<file path="config.mk">
export PLATFORM = asap7
export DESIGN_NAME = issue_buffer
export DESIGN_NICKNAME = d
export VERILOG_FILES = /design/src/rtl/issue_buffer.sv
export SDC_FILE = /design/constraint.sdc
export NUM_CORES = 1
export LEC_CHECK = 0
export BUFFER_PORTS_ARGS = -buffer_cell BUFx2_ASAP7_75t_R
export CAP_MARGIN = 20
export CORE_MARGIN = 1.5
export CORE_UTILIZATION = 49
export CORNER = TC
export DETAILED_ROUTE_END_ITERATION = 12
export GPL_TIMING_DRIVEN = 0
export PLACE_DENSITY = 0.79
export SYNTH_ARGS = -nofsm -noshare
export SYNTH_HDL_FRONTEND = slang
export SYNTH_SLANG_ARGS = --single-unit
</file>
<file path="constraint.sdc">
# times in ps, capacitances in fF
create_clock -name clk -period 230 [get_ports clk]
set_input_delay 23 -clock clk [delete_from_list [all_inputs] [get_ports clk]]
set_output_delay 23 -clock clk [all_outputs]
set_load 0.5 [all_outputs]
</file>
<file path="src/rtl/issue_buffer.sv">
// Per-lane issue FIFOs between reservation-station issue and the functional units.
// Operands are captured at enqueue. Define ISSUE_BUFFER_BYPASS_EN to enable writeback bypass.
module issue_buffer #(
  parameter int unsigned WIDTH    = 3,
  parameter int unsigned DEPTH    = 2,
  parameter int unsigned WB_PORTS = 2,
  parameter int unsigned FUN_W    = 4,
  parameter int unsigned SEL_W    = 2,
  parameter int unsigned AUX_W    = 3,
  parameter int unsigned IMM_W    = 12,
  parameter int unsigned PREG_W   = 6,
  parameter int unsigned XLEN     = 32
) (
  input  logic                                  clk,
  input  logic                                  rst_n,
  input  logic                                  flush,
  output logic [WIDTH-1:0]                      rs_avail,
  input  logic [WIDTH-1:0]                      rs_valid,
  input  logic [WIDTH-1:0]                      rs_opi,
  input  logic [WIDTH-1:0][FUN_W-1:0]           rs_fun,
  input  logic [WIDTH-1:0][1:0][SEL_W-1:0]      rs_sel,
  input  logic [WIDTH-1:0][AUX_W-1:0]           rs_aux,
  input  logic [WIDTH-1:0][IMM_W-1:0]           rs_imm,
  input  logic [WIDTH-1:0][1:0][PREG_W-1:0]     rs_src,
  input  logic [WIDTH-1:0][PREG_W-1:0]          rs_dst,
  output logic [WIDTH-1:0]                      rf_valid,
  output logic [WIDTH-1:0][1:0][PREG_W-1:0]     rf_src,
  input  logic [WIDTH-1:0][1:0][XLEN-1:0]       rf_ops,
  input  logic [WB_PORTS-1:0]                   wb_valid,
  input  logic [WB_PORTS-1:0][PREG_W-1:0]       wb_dst,
  input  logic [WB_PORTS-1:0][XLEN-1:0]         wb_data,
  input  logic [WIDTH-1:0]                      fu_avail,
  output logic [WIDTH-1:0]                      fu_valid,
  output logic [WIDTH-1:0]                      fu_opi,
  output logic [WIDTH-1:0][FUN_W-1:0]           fu_fun,
  output logic [WIDTH-1:0][1:0][SEL_W-1:0]      fu_sel,
  output logic [WIDTH-1:0][AUX_W-1:0]           fu_aux,
  output logic [WIDTH-1:0][IMM_W-1:0]           fu_imm,
  output logic [WIDTH-1:0][PREG_W-1:0]          fu_dst,
  output logic [WIDTH-1:0][1:0][XLEN-1:0]       fu_ops,
  output logic [WIDTH-1:0][$clog2(DEPTH+1)-1:0] lane_cnt
);

  localparam int unsigned PTR_W = $clog2(DEPTH);
  localparam int unsigned CNT_W = $clog2(DEPTH+1);

  typedef struct packed {
    logic                   opi;
    logic [FUN_W-1:0]       fun;
    logic [1:0][SEL_W-1:0]  sel;
    logic [AUX_W-1:0]       aux;
    logic [IMM_W-1:0]       imm;
    logic [PREG_W-1:0]      dst;
    logic [1:0][XLEN-1:0]   ops;
  } entry_t;

  entry_t                        mem_q [WIDTH][DEPTH];
  entry_t                        wentry [WIDTH];
  logic [WIDTH-1:0][PTR_W-1:0]   wr_q, rd_q;
  logic [WIDTH-1:0][CNT_W-1:0]   cnt_q;
  logic [WIDTH-1:0]              push, pop;

  for (genvar i = 0; i < WIDTH; i++) begin : g_lane
    assign rs_avail[i] = (cnt_q[i] != CNT_W'(DEPTH)) & ~flush;
    assign fu_valid[i] = (cnt_q[i] != '0);
    assign fu_opi[i]   = mem_q[i][rd_q[i]].opi;
    assign fu_fun[i]   = mem_q[i][rd_q[i]].fun;
    assign fu_sel[i]   = mem_q[i][rd_q[i]].sel;
    assign fu_aux[i]   = mem_q[i][rd_q[i]].aux;
    assign fu_imm[i]   = mem_q[i][rd_q[i]].imm;
    assign fu_dst[i]   = mem_q[i][rd_q[i]].dst;
    assign fu_ops[i]   = mem_q[i][rd_q[i]].ops;

`ifndef SYNTHESIS
    // A flush legitimately discards the pending push; anything else is an RS protocol slip.
    a_no_drop: assert property (@(posedge clk) disable iff (!rst_n)
      !(rs_valid[i] && !rs_avail[i] && !flush))
      else $warning("issue_buffer: lane %0d packet dropped while lane busy", i);
`endif
  end

  assign push     = rs_valid & rs_avail;
  assign pop      = fu_valid & fu_avail;
  assign rf_valid = push;
  assign rf_src   = rs_src;
  assign lane_cnt = cnt_q;

  always_comb begin
    for (int i = 0; i < WIDTH; i++) begin
      wentry[i]     = '0;
      wentry[i].opi = rs_opi[i];
      wentry[i].fun = rs_fun[i];
      wentry[i].sel = rs_sel[i];
      wentry[i].aux = rs_aux[i];
      wentry[i].imm = rs_imm[i];
      wentry[i].dst = rs_dst[i];
      for (int j = 0; j < 2; j++) begin
        wentry[i].ops[j] = rf_ops[i][j];
`ifdef ISSUE_BUFFER_BYPASS_EN
        // Scan high-to-low so the lowest matching port overrides.
        for (int k = int'(WB_PORTS) - 1; k >= 0; k--) begin
          if (wb_valid[k] && (wb_dst[k] == rs_src[i][j])) wentry[i].ops[j] = wb_data[k];
        end
`endif
      end
    end
  end

`ifndef ISSUE_BUFFER_BYPASS_EN
  logic unused_wb;
  assign unused_wb = ^{wb_valid, wb_dst, wb_data};
`endif

  always_ff @(posedge clk or negedge rst_n) begin
    if (!rst_n) begin
      wr_q  <= '0;
      rd_q  <= '0;
      cnt_q <= '0;
    end else if (flush) begin
      wr_q  <= '0;
      rd_q  <= '0;
      cnt_q <= '0;
    end else begin
      for (int i = 0; i < WIDTH; i++) begin
        if (push[i]) wr_q[i] <= wr_q[i] + 1'b1;
        if (pop[i])  rd_q[i] <= rd_q[i] + 1'b1;
        if (push[i] && !pop[i])      cnt_q[i] <= cnt_q[i] + 1'b1;
        else if (pop[i] && !push[i]) cnt_q[i] <= cnt_q[i] - 1'b1;
      end
    end
  end

  // Payload storage is intentionally not reset; validity lives in cnt_q.
  always_ff @(posedge clk) begin
    for (int i = 0; i < WIDTH; i++) begin
      if (push[i]) mem_q[i][wr_q[i]] <= wentry[i];
    end
  end

endmodule

</file>
==> results of run 1 <==
report_power, final:
group / internal (mW) / switching [mW] / leakage, nW / total (mW)
Combinational: 2.24 / 1.66 / 367 / 3.90
Clock: 1.10 / 1.11 / 19.7 / 2.21
Sequential: 4.23 / 0.493 / 131 / 4.72
Total: 7.57 / 3.26 / 518 / 10.8
state kept, by name, indices dropped and copies added, names as in the netlist:
name / flops
lane_cnt: 6
rd_q: 3
mem_q: 564
wr_q: 3
metal layers:
metal,track usage [%],part of all wire [%],vias up
M1,-,-,13500
M2,30.2,29,19600
M3,29.7,51,3654
M4,5.54,15,695
M5,3.61,5.3,6
M6,0,0.029,2
M7,0,0.029,-
timing repair:
| item | CTS | global route |
|---|---|---|
| cloned | 17 | 11 |
| setup buffers | 17 | 4 |
| endpoints found under the setup margin | 864 | 865 |
| pin swaps | 37 | 64 |
| resized for setup | 361 | 195 |
| endpoints found under the hold margin | 588 | 428 |
| hold buffers | 780 | 434 |
worst paths after layout:
path / to / slack, ps / depth (start not counted)
worst max-delay path: fu_sel[7] / -108 / 6
worst min-delay path: mem_q[0][329] / 3 / 6
worst max register to register: mem_q[0][455] / -71 / 8
worst min register to register: mem_q[0][426] / 67 / 2
max in group asynchronous: rd_q[1] / 192 / 6
min in group asynchronous: wr_q[2] / 5 / 6
worst max-delay path, delay by kind of cell, from the launching register on:
family,cells,cell delay [ps]
buffers and inverters,4,94
flip-flops,1,67
AO/OA/AOI/OAI,1,26
AND/OR/NAND/NOR,1,17
cell type report:
cell class              count  area, um^2  share of cell area, %
clock inverters            13        1.21                  0.216
repair buffers           1885         146                   26.0
tie cells                  12       0.525                 0.0936
flip-flops and latches    576         169                   30.1
well taps                 256        7.46                   1.33
inverters                 298        13.3                   2.37
multi-input cells        1755         177                   31.5
plain buffers             283        35.2                   6.27
clock buffers              45        11.8                   2.11
logic make-up (layout without fill, tap and decap cells):
group           Yosys count  count (layout)  share of synthesized area (%)
compound gates         1152            1152                           31.4
simple gates            603             603                           14.1
buf+inv                 584            2524                           9.53
flops                   576             576                           45.0
other cells               1              12                         0.0116
through the flow:
step / power, mW / setup slack [ps] / utilization, % / std cells / hold WS, ps
after floorplan: 6.97 / -9.73 / - / 2927 / 1.84
after global placement: 7.81 / -47.4 / 57.0 / 3805 / 36.1
after detailed placement: 7.85 / -49.3 / 57.0 / 3805 / 35.9
after CTS: 10.4 / -106 / 68.4 / 4677 / -37.1
after global routing: 11.0 / -119 / 73.7 / 5123 / -0.0478
final: 10.8 / -108 / 73.7 / 5123 / 2.95
cells in the final DEF, fill, tap and decap left out, types with 5 or more instances in the layout:
| cell type | count |
|---|---|
| INVx4_ASAP7_75t_R | 6 |
| BUFx16f_ASAP7_75t_R | 28 |
| AND3x1_ASAP7_75t_R | 6 |
| BUFx6f_ASAP7_75t_R | 64 |
| INVx1_ASAP7_75t_R | 292 |
| DFFHQNx1_ASAP7_75t_R | 564 |
| INVx3_ASAP7_75t_R | 8 |
| AOI21x1_ASAP7_75t_R | 285 |
| NOR2x1_ASAP7_75t_R | 9 |
| NAND2x2_ASAP7_75t_R | 100 |
| OA21x2_ASAP7_75t_R | 573 |
| OR3x1_ASAP7_75t_R | 288 |
| TIEHIx1_ASAP7_75t_R | 12 |
| BUFx10_ASAP7_75t_R | 5 |
| OA211x2_ASAP7_75t_R | 6 |
| BUFx12f_ASAP7_75t_R | 78 |
| DFFASRHQNx1_ASAP7_75t_R | 12 |
| BUFx4f_ASAP7_75t_R | 14 |
| NAND2x1_ASAP7_75t_R | 191 |
| BUFx2_ASAP7_75t_R | 1828 |
| BUFx3_ASAP7_75t_R | 188 |
| AO21x1_ASAP7_75t_R | 285 |
==> metrics, run 1 <==
cell area after synthesis about 380 um^2; die height roughly 30 um; M3 wire length 6.91 mm; share of synthesized area occupied by flip-flops and latches approximately 45%; number of antenna diodes 0; length of routed M4 wiring roughly 2.0 mm; Critical Setup Path Class reg2out; cell count after synthesis a little under 3k; Worst EP required 207 ps; library cell with the largest summed area after synthesis DFFHQNx1_ASAP7_75t_R; Worst Setup Start Kind register; data arrival time of the critical path between 300 and 400 ps; slowest library cell on the worst path DFFASRHQNx1_ASAP7_75t_R; via total after detailed routing around 37k; achievable clock frequency about 3.0 GHz; floorplan die area approximately 940 um^2; prevailing post-synth register cell DFFHQNx1_ASAP7_75t_R; later-pin clock latency in the skew report ~110 ps; global-route wire length before repair between 15 and 20 mm; x dimension of the die about 31 um; worst hold start rf_ops[111]; standard-cell row count between 100 and 150; maximum number of pins on one net before global-route repair 25; Nets 5,247; Max Transition Viols Final 0; most used standard cell by instance count after synthesis OA21x2_ASAP7_75t_R; # setup viols final roughly 860; wl on M2 roughly 4 mm; critical path's most frequent cell BUFx12f_ASAP7_75t_R; reg-to-reg critical path startpoint lane_cnt[5]; Worst Tran Pin Value between 90 and 100 ps; area share of the largest cell type after synthesis between 40% and 50%; skew final 14.2 ps; critical path startpoint rd_q[1]; total of buffers placed on input and output ports about 620; proportion of layout cells with a drive suffix above 1 between 50% and 60%; share of synthesized registers carrying an async set or reset under 10%; Warnings, synthesis 2; longest individual stage delay on the worst path roughly 67 ps; area of placed instances around 430 um^2; number of DRC markers in iteration 0 a little over 700; number of detailed-route iterations in the first pass 4; max-capacitance violation count 0; final critical path time including I/O delays and setup between 300 and 400 ps; highest fanout seen on the critical path 10; status finished with violations; list of cells traversed by the critical path BUFx3 > BUFx12f > BUFx12f > NAND2x1 > OA21x2 > BUFx2; Setup TNS Final -56,262 ps; Max Root-Sink Buffers 3; Layout area overhead 49.2%; number of H-tree levels 1; post-route standard cell area excluding fillers about 560 um^2; leakage power summed over all cells approximately 520 nW; clock net sink count around 580; Final WS setup -108 ps; HP Class in2reg; CTS Buf Count 31; clock input transition at the sequential cells of the worst setup and hold paths 29 ps; global placer's final weighted congestion approximately 0.57; count of different cell masters after synthesis 23; RSZ-0062 raised after global routing true; final-report hold violation count 0; capturing element type of the critical path output pin; period utilization 147%; Antenna Violating Nets Remaining 0; normalized max-slew margin 70.9%; power per standard cell area 19,300 mW/mm^2; average size of a mapped cell about 0.13 um^2; DRC 0; initial core utilization 49.4%; global-route total usage across every layer about 14%; leftover overflow at the end of global routing 0; number of filler instances in the final layout between 2k and 3k; synth top area cells DFFHQNx1_ASAP7_75t_R 44%, OA21x2_ASAP7_75t_R 16%, AOI21x1_ASAP7_75t_R 8.8%, NAND2x1_ASAP7_75t_R 6.8%, OR3x1_ASAP7_75t_R 6.7%; post-DP HPWL about 7.9 mm; clock tree root buffer cell BUFx8_ASAP7_75t_R; failing checks negative setup slack; routed wire length ~14 mm; vias in the first global route approximately 31k; via count normalized by instance count about 7.3; worst IR drop on VDD slightly above 9000 uV; wire per inst around 2.7 um; core region area 761 um^2; I/O pins approximately 740; register bit total from synthesis about 580; clock tree from TritonCTS built; top cells by count, synth 573 x OA21x2_ASAP7_75t_R, 564 x DFFHQNx1_ASAP7_75t_R, 292 x INVx1_ASAP7_75t_R, 291 x NAND2x1_ASAP7_75t_R, 288 x OR3x1_ASAP7_75t_R
(Power assumes the default switching activity.)
==> inputs of run 2 (changes only) <==
--- a/config.mk
+++ b/config.mk
@@ -12,7 +12,7 @@
 export CORNER = TC
 export DETAILED_ROUTE_END_ITERATION = 12
 export GPL_TIMING_DRIVEN = 0
-export PLACE_DENSITY = 0.79
+export PLACE_DENSITY = 0.76
 export SYNTH_ARGS = -nofsm -noshare
 export SYNTH_HDL_FRONTEND = slang
 export SYNTH_SLANG_ARGS = --single-unit
==> run 2 against run 1 <==
  * The run still ends with negative setup slack unresolved
  * Worst setup slack worse by 0.16 ps
  * Hold slack worse by 0.81 ps
  * Clock skew is 2.4 ps lower
  * Final cell count is 0.25% lower
  * Sequential share of layout area is 0.74 points higher
  * Non-clock buffer count is 13 lower
  * First-iteration DRC count is 2.5% lower
  * Via count is 2.6% lower
  * Count of clock-buffer cells in the layout is 7 higher
  * Global-route usage is 0.29 points lower
  * Critical path depth stayed put
  * Sequential power is 1% lower
  * Critical path type unchanged
  * Largest cell class is now multi-input combinational cells
  * Highest routed layer is now M6
==> metrics, run 2 (synthesis gave the netlist of run 1 again) <==
status finished with violations; failing checks negative setup slack; worst hold path stage count 5 (-1); global-route track usage on M4 5.77% (+0.24 points); clock tree root buffer cell BUFx8_ASAP7_75t_R; r2r worst-path depth 9 (+1); Nets 5,234 (-0.25%); leftover overflow at the end of global routing 0 (unchanged); initial core utilization 49.4% (unchanged); global-route wire length before repair 16.8 mm (-1.6%); capturing element of the worst setup path fu_ops[155]; Final WS setup -108 ps (-0.162 ps); highest fanout seen on the critical path 8 (-2); relative contribution of combinational cells to total power 34.4% (-1.6 points); Max Root-Sink Buffers 3 (unchanged); via total after detailed routing 36.5k (-2.6%); area of placed instances 434 um^2 (unchanged); normalized max-slew margin 77.8% (+6.9 points); data arrival time of the critical path 315 ps (about the same); standard-cell row count 102 (unchanged); RSZ-0062 raised after global routing true; most common cell after layout, fill and taps aside BUFx2_ASAP7_75t_R; part of the power in the clock network 21.6% (+1.2 points); vias in the first global route 30.6k (-1.4%); max-capacitance violation count 0 (unchanged); worst IR drop on VDD 11,300 uV (+21%); wire per inst 2.51 um (-5.8%); skew final 11.8 ps (-2.44 ps); global placer's final weighted congestion 0.587 (+2.1%); x dimension of the die 30.7 um (unchanged); later-pin clock latency in the skew report 107 ps (-2 ps); reg-to-reg critical path startpoint lane_cnt[3]; Most Crowded Layer GR M2; HP Class in2reg; Layout area overhead 45.6%; Worst Tran Pin Value 71.1 ps (-22.0 ps); critical path startpoint rd_q[2]; via count normalized by instance count 7.14 (-2.4%); maximum number of pins on one net before global-route repair 25 (unchanged); flip-flop count of the largest register, all copies and words added 564 (unchanged); routed wire length 12.8 mm (-6.0%); capturing element type of the critical path output pin; clock tree from TritonCTS built; core region area 761 um^2 (unchanged); number of detailed-route iterations in the first pass 4 (unchanged); number of DRC markers in iteration 0 707 (-2.5%); non-filler instance count after layout 5,110 (-0.25%); post-route standard cell area excluding fillers 547 um^2 (-2.4%); internal power contribution 7.52 mW (-0.64%); number of antenna diodes 0 (unchanged); post-DP HPWL 7.82 mm (-1.1%); achievable clock frequency 2.96 GHz (about the same); I/O pins 738 (unchanged); clock input transition at the sequential cells of the worst setup and hold paths 19 ps (-10 ps); floorplan die area 942 um^2 (unchanged); die height 30.7 um (unchanged); placed insts 3,805 (unchanged); commonest non-fill, non-tap cells in the layout 1,959 x BUFx2_ASAP7_75t_R, 573 x OA21x2_ASAP7_75t_R, 564 x DFFHQNx1_ASAP7_75t_R; final critical path time including I/O delays and setup 338 ps (+0.162 ps); leakage power summed over all cells 489 nW (-5.6%); switching share of power 29.2% (-0.92 points); routing usage on M2 30.2% (about the same); Max Transition Viols Final 0 (unchanged); DRC 0 (unchanged); period utilization 147% (about the same); total of buffers placed on input and output ports 622 (unchanged); # setup viols final 864 (unchanged); M3 Usage GRT 28.5% (-1.2 points); number of H-tree levels 1 (unchanged); Antenna Violating Nets Remaining 0 (unchanged); proportion of layout cells with a drive suffix above 1 58.2% (-1.8 points); Worst EP required 207 ps (about the same); Critical Setup Path Class reg2out; final-report hold violation count 0 (unchanged); clock net sink count 576 (unchanged); Worst Setup Start Kind register; end of the worst register-to-register path mem_q[0][224]; power per standard cell area 19,400 mW/mm^2 (+0.49%); reg-to-reg setup timing slack -72 ps (-2 ps); pre-CTS worst setup slack -53.8 ps (-4.49 ps); fraction of power consumed by sequential logic 44.0% (+0.4 points); CTS Buf Count 31 (unchanged); global-route total usage across every layer 13.9% (-0.29 points); net load switching power 3.10 mW (-4.9%)
-- run 2: per-layer routing --
metal  up-vias  routed length [um]
M2       19200                3930
M4         585                1860
M7           -                   0
M3        3233                6360
M6           0                   9
M1       13500                   -
M5           6                 661
-- run 2: repair_timing --
action,in CTS,in global routing
setup buffers,18,3
pin swaps,0,17
cloned,2,7
gates resized for setup,117,115
endpoints found under the setup margin,864,866
hold buffers,777,442
endpoints found under the hold margin,588,438
-- run 2: cell type report --
class	instances	area (um^2)
Timing Repair Buffer	1870	138
Buffer	285	33.0
Inverter	298	13.3
Multi-Input combinational cell	1755	172
Fill cell	3224	214
Tap cell	256	7.46
Clock inverter	6	0.831
Clock buffer	52	13.3
Tie cell	12	0.525
Sequential cell	576	169
-- run 2: power groups by stage --
stage	Clock [mW]	Combinational [mW]	Sequential, mW
5_1_grt	2.37	3.80	4.71
3_3_place_gp	0	3.08	4.74
4_1_cts	2.30	3.38	4.65
6_report	2.30	3.65	4.67
2_1_floorplan	0	2.26	4.71
3_5_place_dp	0	3.09	4.75
-- run 2: how the worst min path moves through the flow --
stage                startpoint             to  slack (ps)
finish                    flush        wr_q[1]           2
global route         rs_imm[22]  mem_q[0][362]        -0.4
CTS                 fu_avail[0]        rd_q[0]         -42
detailed placement        rst_n        wr_q[2]          34
global placement          rst_n        wr_q[2]          34
floorplan                 rst_n    lane_cnt[0]           2
-- run 2: worst max-delay path, cell delays in order, from the launching register on --
cell                     delay, ps
DFFASRHQNx1_ASAP7_75t_R         66
BUFx3_ASAP7_75t_R               29
BUFx12f_ASAP7_75t_R             23
BUFx3_ASAP7_75t_R               27
NAND2x1_ASAP7_75t_R             16
OA21x2_ASAP7_75t_R              24
BUFx2_ASAP7_75t_R               18
-- run 2: per-stage QoR --
step,hold WS (ps),power [mW],utilization [%],setup TNS [ps]
final,2.14,10.6,71.9,-52876
after global routing,-0.373,10.9,71.9,-62164
after CTS,-41.8,10.3,67.0,-53967
after detailed placement,33.9,7.84,57.0,-27193
after global placement,34.0,7.82,57.0,-26560
after floorplan,1.84,6.97,-,-3432
==> inputs of run 3 (changes only) <==
--- a/config.mk
+++ b/config.mk
@@ -13,6 +13,7 @@
 export DETAILED_ROUTE_END_ITERATION = 12
 export GPL_TIMING_DRIVEN = 0
 export PLACE_DENSITY = 0.76
+export REMOVE_ABC_BUFFERS = 1
 export SYNTH_ARGS = -nofsm -noshare
 export SYNTH_HDL_FRONTEND = slang
 export SYNTH_SLANG_ARGS = --single-unit
==> run 3 against run 2 <==
  * The flow still finishes with violations (negative setup slack)
  * Highest routed layer is now M7
  * Critical endpoint is now fu_dst[14]
  * Non-clock buffer count up 108
  * Core utilization up 7.1 points
  * Critical path depth up 5
==> metrics, run 3 (synthesis gave the netlist of run 1 again) <==
final critical path time including I/O delays and setup 412 ps (+74.4 ps); standard-cell row count 102 (unchanged); internal power contribution 7.79 mW (+3.6%); fraction of power consumed by sequential logic 42.3% (-1.7 points); end of the worst register-to-register path mem_q[0][209]; Final WS setup -182 ps (-74.4 ps); wire per inst 3.00 um (+20%); relative contribution of combinational cells to total power 38.3% (+3.9 points); # setup viols final 864 (unchanged); critical path startpoint rd_q[2]; clock tree from TritonCTS built; status finished with violations; leftover overflow at the end of global routing 0 (unchanged); Antenna Violating Nets Remaining 0 (unchanged); core region area 761 um^2 (unchanged); number of H-tree levels 1 (unchanged); post-layout util 79.0% (+7.1 points); normalized max-slew margin 67.6% (-10 points); routed wire length 15.7 mm (+22%); period utilization 179% (+32 points); skew final 10.6 ps (-1.12 ps); clock net sink count 576 (unchanged); commonest non-fill, non-tap cells in the layout 1,649 x BUFx2_ASAP7_75t_R, 573 x OA21x2_ASAP7_75t_R, 564 x DFFHQNx1_ASAP7_75t_R; Worst Setup Start Kind register; highest fanout seen on the critical path 7 (-1); max-capacitance violation count 0 (unchanged); proportion of layout cells with a drive suffix above 1 62.0% (+3.8 points); global-route wire length before repair 16.7 mm (-0.40%); Max Transition Viols Final 0 (unchanged); vias in the first global route 30.6k (-0.17%); data arrival time of the critical path 389 ps (+74 ps); final-report hold violation count 0 (unchanged); floorplan die area 942 um^2 (unchanged); failing checks negative setup slack; number of DRC markers in iteration 0 870 (+23%); Layout area overhead 60.0%; clock input transition at the sequential cells of the worst setup and hold paths 20 ps (about the same); wl on M2 4.20 mm (+6.8%); Worst EP required 207 ps (about the same); die height 30.7 um (unchanged); M3 wire length 7.81 mm (+23%); switching share of power 31.0% (+1.8 points); length of routed M4 wiring 2.51 mm (+35%); via count normalized by instance count 7.63 (+6.8%); most common cell after layout, fill and taps aside BUFx2_ASAP7_75t_R; Worst Tran Pin Value 104 ps (+32.6 ps); capturing element of the worst setup path fu_dst[14]; CTS Buf Count 31 (unchanged); net load switching power 3.50 mW (+13%); later-pin clock latency in the skew report 105 ps (-2 ps); leakage power summed over all cells 605 nW (+24%); DRC 0 (unchanged); HP Class in2reg; maximum number of pins on one net before global-route repair 96 (+280%); Critical Setup Path Class reg2out; capturing element type of the critical path output pin; I/O pins 738 (unchanged); power per standard cell area 18,800 mW/mm^2 (-3.3%); total of buffers placed on input and output ports 587 (-5.6%); Max Root-Sink Buffers 3 (unchanged); number of antenna diodes 0 (unchanged); via total after detailed routing 39.9k (+9.3%); number of detailed-route iterations in the first pass 4 (unchanged); global placer's final weighted congestion 0.570 (-2.9%); part of the power in the clock network 19.4% (-2.2 points); flip-flop count of the largest register, all copies and words added 564 (unchanged); reg-to-reg critical path startpoint lane_cnt[3]; Setup TNS Final -70,203 ps (-17,326 ps); worst IR drop on VDD 11,400 uV (+0.64%); initial core utilization 49.4% (unchanged); x dimension of the die 30.7 um (unchanged); reg-to-reg setup timing slack -94 ps (-22 ps); global-route total usage across every layer 13.8% (-0.085 points); r2r worst-path depth 12 (+3); clock tree root buffer cell BUFx8_ASAP7_75t_R; post-DP HPWL 6.85 mm (-12%); RSZ-0062 raised after global routing true; achievable clock frequency 2.43 GHz (-18%); Nets 5,359 (+2.4%)
run 3: how the worst min path moves through the flow:
| stage | end | depth (start not counted) | startpoint |
|---|---|---|---|
| 3_3_place_gp | rd_q[1] | 1 | rst_n |
| 3_5_place_dp | rd_q[1] | 1 | rst_n |
| 4_1_cts | rd_q[1] | 3 | fu_avail[1] |
| 5_1_grt | lane_cnt[0] | 6 | fu_avail[0] |
| 2_1_floorplan | lane_cnt[0] | 0 | rst_n |
| 6_report | mem_q[0][128] | 6 | rf_ops[34] |
run 3: power groups by stage:
stage                     clock [mW]  combinational, mW  sequential [mW]
final                           2.19               4.33             4.77
after global routing            2.23               4.44             4.80
after CTS                       2.13               3.54             4.66
after detailed placement           0               3.08             4.75
after global placement             0               2.78             4.82
after floorplan                    0               2.09             4.89
run 3: critical path, cell delays in order (launching register included):
cell and delay (ps):
DFFASRHQNx1_ASAP7_75t_R 68, BUFx6f_ASAP7_75t_R 26, BUFx12f_ASAP7_75t_R 18, BUFx12f_ASAP7_75t_R 16
BUFx12f_ASAP7_75t_R 16, BUFx3_ASAP7_75t_R 19, BUFx12f_ASAP7_75t_R 18, BUFx12f_ASAP7_75t_R 18
BUFx12f_ASAP7_75t_R 19, NAND2x1_ASAP7_75t_R 16, OA21x2_ASAP7_75t_R 24, BUFx3_ASAP7_75t_R 18
run 3: area by class of cell:
| type | instances | area (um^2) |
|---|---|---|
| fillers | 2175 | 160 |
| well taps | 256 | 7.46 |
| clock inverters | 13 | 1.59 |
| multi-input cells | 1772 | 183 |
| repair buffers | 2263 | 215 |
| flip-flops and latches | 576 | 169 |
| inverters | 298 | 13.4 |
| tie cells | 12 | 0.525 |
| clock buffers | 42 | 11.2 |
run 3: what timing repair did:
action / CTS / global route
endpoints found under the setup margin: 864 / 864
gates cloned: 37 / 72
hold endpoints to repair: 588 / 449
pin swaps: 49 / 126
setup buffers: 81 / 171
hold buffers: 758 / 459
gates resized for setup: 234 / 471
run 3: routing by layer:
layer / up-vias / share of wire (%) / track usage [%]
M7: - / 0.0064 / 0
M6: 14 / 0.66 / 1.26
M5: 50 / 6.9 / 3.45
M4: 914 / 16 / 5.65
M3: 4391 / 50 / 27.9
M2: 20800 / 27 / 29.6
M1: 13700 / - / -
run 3: stage by stage:
| stage | power (mW) | std cells | hold WS, ps | setup slack, ps | cell area, um^2 |
|---|---|---|---|---|---|
| 6_report | 11.3 | 5232 | 4.77 | -182 | 602 |
| 5_1_grt | 11.5 | 5232 | -0.410 | -190 | 602 |
| 4_1_cts | 10.3 | 4537 | -43.2 | -170 | 522 |
| 3_5_place_dp | 7.83 | 3607 | 31.1 | -227 | 429 |
| 3_3_place_gp | 7.60 | 3484 | 31.1 | -1780 | 404 |
| 2_1_floorplan | 6.98 | 2641 | 1.84 | -1288 | 354 |
